## config.mk

```make
export PLATFORM = ihp-sg13g2
export DESIGN_NAME = nnue_delta_feeder
export DESIGN_NICKNAME = d
export VERILOG_FILES = /design/src/rtl/nnue_delta_feeder.sv
export SDC_FILE = /design/constraint.sdc
export NUM_CORES = 1
export LEC_CHECK = 0
export BUFFER_PORTS_ARGS = -buffer_cell sg13g2_buf_2
export CAP_MARGIN = 20
export CORE_UTILIZATION = 63
export DETAILED_ROUTE_END_ITERATION = 10
export HOLD_SLACK_MARGIN = 0.08
export PLACE_DENSITY_LB_ADDON = 0.25
export SETUP_SLACK_MARGIN = 0.15
export SLEW_MARGIN = 20
export SYNTH_ARGS = -nofsm -noshare
export SYNTH_HDL_FRONTEND = slang
export SYNTH_SLANG_ARGS = --single-unit
```

## constraint.sdc

```tcl
create_clock -name clk -period 2.4 [get_ports clk]
set_clock_uncertainty 0.2 [all_clocks]
set_input_delay 0.6 -clock clk [delete_from_list [all_inputs] [get_ports clk]]
set_output_delay 0.6 -clock clk [all_outputs]
set_load 0.03 [all_outputs]
```

## src/rtl/nnue_delta_feeder.sv

```systemverilog
// nnue_delta_feeder
// Upstream sequencer for the NNUE accumulator core. Per-move feature deltas
// are buffered in a small FIFO. Each delta is issued to the core with a
// one-cycle trigger pulse, and the sequencer then waits for the core's finish.
// After the delta tagged last, the core's signed evaluation is captured and
// flagged with a one-cycle eval_valid pulse.
//
// Ports
//   clk, rst_n          clock (rising edge) and asynchronous active-low reset
//   d_valid/d_ready     delta handshake; transfer on d_valid & d_ready
//   d_row/d_add/        delta payload: row index, add(1)/subtract(0),
//   d_player/d_last     side to move, and the last-of-move tag
//   nn_trigger          one-cycle start pulse to the core
//   nn_row/nn_add/      operands to the core, held from ISSUE until the
//   nn_player           next entry is popped
//   nn_finish/nn_out    core done flag and its signed evaluation
//   eval_valid/eval     one-cycle update pulse and last captured evaluation
//   busy                FSM not idle or FIFO non-empty
//   level               FIFO occupancy
//   err_timeout         sticky watchdog error, cleared only by reset
module nnue_delta_feeder #(
    parameter int ROW_W   = 7,
    parameter int OUT_W   = 16,
    parameter int DEPTH   = 8,
    parameter int TIMEOUT = 4096
) (
    input  logic                    clk,
    input  logic                    rst_n,
    input  logic                    d_valid,
    output logic                    d_ready,
    input  logic [ROW_W-1:0]        d_row,
    input  logic                    d_add,
    input  logic                    d_player,
    input  logic                    d_last,
    output logic                    nn_trigger,
    output logic [ROW_W-1:0]        nn_row,
    output logic                    nn_add,
    output logic                    nn_player,
    input  logic                    nn_finish,
    input  logic signed [OUT_W-1:0] nn_out,
    output logic                    eval_valid,
    output logic signed [OUT_W-1:0] eval,
    output logic                    busy,
    output logic [$clog2(DEPTH):0]  level,
    output logic                    err_timeout
);

    localparam int AW  = $clog2(DEPTH);
    localparam int LW  = AW + 1;
    localparam int EW  = ROW_W + 3;
    localparam int WDW = $clog2(TIMEOUT + 1);

    localparam logic [1:0] ST_IDLE  = 2'd0;
    localparam logic [1:0] ST_ISSUE = 2'd1;
    localparam logic [1:0] ST_WAIT  = 2'd2;

    // FIFO storage and bookkeeping
    logic [EW-1:0]    mem_r [DEPTH];
    logic [AW-1:0]    wr_ptr_r;
    logic [AW-1:0]    rd_ptr_r;
    logic [LW-1:0]    level_r;
    logic             d_ready_r;

    // sequencer state
    logic [1:0]       state_r;
    logic             busy_r;
    logic [WDW-1:0]   wd_r;
    logic             err_r;

    // issue registers (drive the core directly)
    logic             nn_trigger_r;
    logic [ROW_W-1:0] nn_row_r;
    logic             nn_add_r;
    logic             nn_player_r;
    logic             last_r;

    // evaluation capture
    logic signed [OUT_W-1:0] eval_r;
    logic                    eval_valid_r;

    // next-state terms
    logic             push_s;
    logic             pop_s;
    logic             finish_s;
    logic             expire_s;
    logic [LW-1:0]    level_next_s;
    logic [1:0]       state_next_s;

    // Handshake decode, watchdog expiry, next occupancy and next FSM state.
    always_comb begin
        push_s       = d_valid & d_ready_r;
        pop_s        = (state_r == ST_IDLE) && (level_r != {LW{1'b0}});
        finish_s     = (state_r == ST_WAIT) && nn_finish;
        // the watchdog counts completed WAIT cycles; the TIMEOUT-th one aborts
        expire_s     = (state_r == ST_WAIT) && !nn_finish && (wd_r == WDW'(TIMEOUT - 1));
        level_next_s = level_r;
        state_next_s = state_r;

        case ({push_s, pop_s})
            2'b10:   level_next_s = level_r + LW'(1);
            2'b01:   level_next_s = level_r - LW'(1);
            default: level_next_s = level_r;
        endcase

        case (state_r)
            ST_IDLE: begin
                if (pop_s) begin
                    state_next_s = ST_ISSUE;
                end else begin
                    state_next_s = ST_IDLE;
                end
            end
            ST_ISSUE: state_next_s = ST_WAIT;
            ST_WAIT: begin
                if (finish_s || expire_s) begin
                    state_next_s = ST_IDLE;
                end else begin
                    state_next_s = ST_WAIT;
                end
            end
            default: state_next_s = ST_IDLE;
        endcase
    end

    // FIFO payload storage; entries are only read after being written.
    always_ff @(posedge clk) begin
        if (push_s) begin
            mem_r[wr_ptr_r] <= {d_row, d_add, d_player, d_last};
        end
    end

    // FIFO pointers, occupancy and the registered ready flag.
    always_ff @(posedge clk or negedge rst_n) begin
        if (!rst_n) begin
            wr_ptr_r  <= {AW{1'b0}};
            rd_ptr_r  <= {AW{1'b0}};
            level_r   <= {LW{1'b0}};
            d_ready_r <= 1'b1;
        end else begin
            if (push_s) begin
                wr_ptr_r <= wr_ptr_r + AW'(1);
            end
            if (pop_s) begin
                rd_ptr_r <= rd_ptr_r + AW'(1);
            end
            level_r   <= level_next_s;
            d_ready_r <= (level_next_s != LW'(DEPTH));
        end
    end

    // FSM state and the busy flag, both derived from next-state values.
    always_ff @(posedge clk or negedge rst_n) begin
        if (!rst_n) begin
            state_r <= ST_IDLE;
            busy_r  <= 1'b0;
        end else begin
            state_r <= state_next_s;
            busy_r  <= (state_next_s != ST_IDLE) || (level_next_s != {LW{1'b0}});
        end
    end

    // Issue registers: loaded on pop and held until the next pop, so the
    // operands stay stable for the whole ISSUE/WAIT window.
    always_ff @(posedge clk or negedge rst_n) begin
        if (!rst_n) begin
            nn_trigger_r <= 1'b0;
            nn_row_r     <= {ROW_W{1'b0}};
            nn_add_r     <= 1'b0;
            nn_player_r  <= 1'b0;
            last_r       <= 1'b0;
        end else begin
            nn_trigger_r <= pop_s;
            if (pop_s) begin
                {nn_row_r, nn_add_r, nn_player_r, last_r} <= mem_r[rd_ptr_r];
            end
        end
    end

    // Watchdog counter and sticky timeout error.
    always_ff @(posedge clk or negedge rst_n) begin
        if (!rst_n) begin
            wd_r  <= {WDW{1'b0}};
            err_r <= 1'b0;
        end else begin
            if (state_r == ST_ISSUE) begin
                wd_r <= {WDW{1'b0}};
            end else if (state_r == ST_WAIT) begin
                wd_r <= wd_r + WDW'(1);
            end else begin
                wd_r <= wd_r;
            end
            if (expire_s) begin
                err_r <= 1'b1;
            end
        end
    end

    // Evaluation capture: only a finished last-of-move delta updates eval.
    always_ff @(posedge clk or negedge rst_n) begin
        if (!rst_n) begin
            eval_r       <= {OUT_W{1'b0}};
            eval_valid_r <= 1'b0;
        end else begin
            eval_valid_r <= finish_s && last_r;
            if (finish_s && last_r) begin
                eval_r <= nn_out;
            end
        end
    end

    assign d_ready     = d_ready_r;
    assign level       = level_r;
    assign busy        = busy_r;
    assign nn_trigger  = nn_trigger_r;
    assign nn_row      = nn_row_r;
    assign nn_add      = nn_add_r;
    assign nn_player   = nn_player_r;
    assign eval        = eval_r;
    assign eval_valid  = eval_valid_r;
    assign err_timeout = err_r;

endmodule

```

==> summary.md <==
| Metric | Value |
|---|---|
| Crit end category | primary output |
| Max-fanout violation count | 1 |
| Gr usage total | 9.092% |
| Cell Chain, Critical Path | buf_1 -> buf_2 |
| First-pass DRT Iterations | 4 |
| Largest net degree at the start of global routing | 17 |
| Post-synthesis sequential area ratio | 58.06% |
| Max incr delay on CP | 0.19 ns |
| Slowest cell on crit path | dfrbpq_1 |
| Leading cell type in the layout, fill and taps excluded | dfrbpq_1 |
| Maximum Capacitance Violations | 0 |
| FILL cells | 708 |
| Worst r2r path cells | 4 |
| Tap Count | 0 |
| Placement Setup Slack | 0.3534 ns |
| Port Buf Inserts | 63 |
| Core area | 17720 sq um |
| Row count | 35 |
| Fmax achieved | 0.5743 GHz |
| Worst-case vdd ir drop | 0.005517 V |
| Slew HR | 85.57% |
| Vert. Die Dim | 169.5 um |
| Post-DR wirelength/cell | 28.23 um |
| RSZ-0062 raised after global routing | no |
| Slew Viols, Final | 0 |
| Worst-Margin Slew | 0.3618 ns |
| Routed wire length | 18720 um |
| N_diodes | 0 |
| Synth Register Bits | 135 |
| DR vias/cell | 6.066 |
| Mapped Avg Cell Area | 24.29 sq um |
| Initial antenna violation count | 0 |
| Min cycle time layout | 1.741 ns |
| Nets | 688 |
| Vias in the first global route | 4281 |
| Hold Buf Count CTS | 0 |
| Yosys cell types | 35 |
| Drt drc | 0 |
| Share of cells above drive strength 1 | 18.40% |
| CTS resizes | 0 |
| Pleak | 0.3820 uW |
| Ys Warns | 1 |
| Min-Delay Path Depth | 1 |
| Initial Util | 64.29% |
| HP Class | flop to flop |
| Final period utilization | 72.55% |
| Status | complete, but fails checks |
| GPL Wtd Cong | 0.4517 |
| Critical Path RT | 1.60 ns |
| DR vias | 4022 |
| CTS max path bufs | 3 |
| Clk sinks | 135 |
| Startpoint types | flop |
| Critical Path AT | 0.94 ns |
| CTS tree | done |
| Violated checks | max-fanout violations |
| Final count of hold timing violations | 0 |
| # Post-CTS Setup Buffers | 0 |
| Total gr overflow | 0 |
| Clock Latency Late Sink | 0.43 ns |
| CTS clock-pin slew for the worst setup and hold paths | 0.04 ns |
| DRT iter0 DRCs | 167 |
| Most frequent cells in the layout | 135 x dfrbpq_1, 99 x mux2_1, 80 x tiehi |
| Synth Cell Area | 11390 sq um |
| Io pins | 64 |
| Chip width | 169.5 um |
| Routed Antenna Nets | 0 |
| Pwr dens | 682.0 nW/um^2 |
| CP Class | flop to primary output |
| Root Buffer Master | buf_4 |
| Area growth, synth to finish | 15.10% |
| Setup TNS Final | 0 ns |
| H-tree depth reported by CTS | 5 |
| Max FO, Critical Path | 8 |
| Setup Viol. Count Final | 0 |
| Post-DP HPWL | 13670 um |
| Final setup margin | 0.6589 ns |
| Die area | 28720 sq um |
| First-pass GRT wire length | 29470 um |
| Mapped Cells | 469 |
| Cts bufs inserted | 49 |
==> cell usage after synthesis (all sizes together) <==
| cell | instances | share of area [%] |
|---|---|---|
| nor4 | 4 | 0.38 |
| xnor2 | 7 | 0.89 |
| or4 | 3 | 0.38 |
| a21oi | 25 | 2.0 |
| mux4 | 20 | 6.7 |
| nor3 | 9 | 0.78 |
| nand3 | 15 | 1.2 |
| xor2 | 1 | 0.13 |
| nor2b | 13 | 1.1 |
| inv | 10 | 0.48 |
| and4 | 2 | 0.25 |
| a21o | 2 | 0.22 |
| a221oi | 2 | 0.25 |
| buf | 45 | 5.5 |
| nand4 | 8 | 0.76 |
| dfrbpq | 135 | 58 |
| nor2 | 24 | 1.6 |
| mux2 | 99 | 16 |
| and3 | 2 | 0.22 |
| a22oi | 2 | 0.19 |
| or2 | 1 | 0.080 |
| nand2b | 3 | 0.29 |
| or3 | 1 | 0.11 |
| o21ai | 16 | 1.3 |
| nand2 | 11 | 0.70 |
| tiehi | 1 | 0.064 |
| and2 | 8 | 0.64 |
==> final timing paths <==
path	startpoint	endpoint	slack, ns
worst max-delay path	level[1]	level[1]	0.66
worst min-delay path	err_timeout	err_timeout	0.09
worst max register to register	rd_ptr_r[1]	nn_row[3]	0.82
worst min register to register	err_timeout	err_timeout	0.09
max in group asynchronous	rst_n	eval[8]	1.32
min in group asynchronous	rst_n	level[1]	0.22
==> metrics by stage <==
stage | util, % | std cells | hold slack, ns | power, uW | instance area [sq um]
3_3_place_gp | 68.95 | 607 | 0.07390 | 7227 | 12220
2_1_floorplan | - | 548 | 0.08017 | 6807 | 11960
3_5_place_dp | 68.95 | 607 | 0.08150 | 7337 | 12220
4_1_cts | 74.00 | 663 | 0.09265 | 8972 | 13110
5_1_grt | 74.00 | 663 | 0.1072 | 9344 | 13110
6_report | 74.00 | 663 | 0.09058 | 8942 | 13110
==> cells by family (layout without fill, tap and decap cells) <==
logic type,after synthesis,count (layout),synth area share (%)
flops,135,135,58.06
mux,119,119,22.46
simple gates,104,104,8.522
buf+inv,55,170,5.941
compound gates,47,47,3.934
xor+xnor,8,8,1.019
other cells,1,80,0.06371
==> power by group <==
group	internal, uW	switching [uW]
combinational	1310	1100
sequential	4450	442
clock	997	635
total	6760	2180
==> layer usage <==
| metal | GRT usage (%) | wire length (um) | vias up |
|---|---|---|---|
| Metal1 | - | - | 2107 |
| Metal2 | 24.15 | 10710 | 1842 |
| Metal3 | 13.44 | 7637 | 73 |
| Metal4 | 0 | 373 | 0 |
| Metal5 | 0 | 0 | - |
==> state kept, by name, indices dropped and copies added (netlist names), 2 cells and up <==
register / flops
level: 4
nn_row: 7
wd_r: 13
state_r: 2
wr_ptr_r: 3
eval: 16
mem_r: 80
rd_ptr_r: 3
==> critical path, delay by kind of cell, from the launching register on <==
kind                   cells  cell delay, ns
DFF                        1            0.19
buffers and inverters      2            0.32
==> cell type report <==
type / instances / area [sq um] / share of cell area [%]
Clock buffer: 49 / 856.4 / 6.532
Clock inverter: 7 / 38.10 / 0.2906
Inverter: 10 / 54.43 / 0.4152
Multi-Input combinational cell: 278 / 4093 / 31.22
Sequential cell: 135 / 6613 / 50.44
Tie cell: 80 / 580.6 / 4.428
Timing Repair Buffer: 104 / 874.5 / 6.670
(Power assumes the default switching activity.)
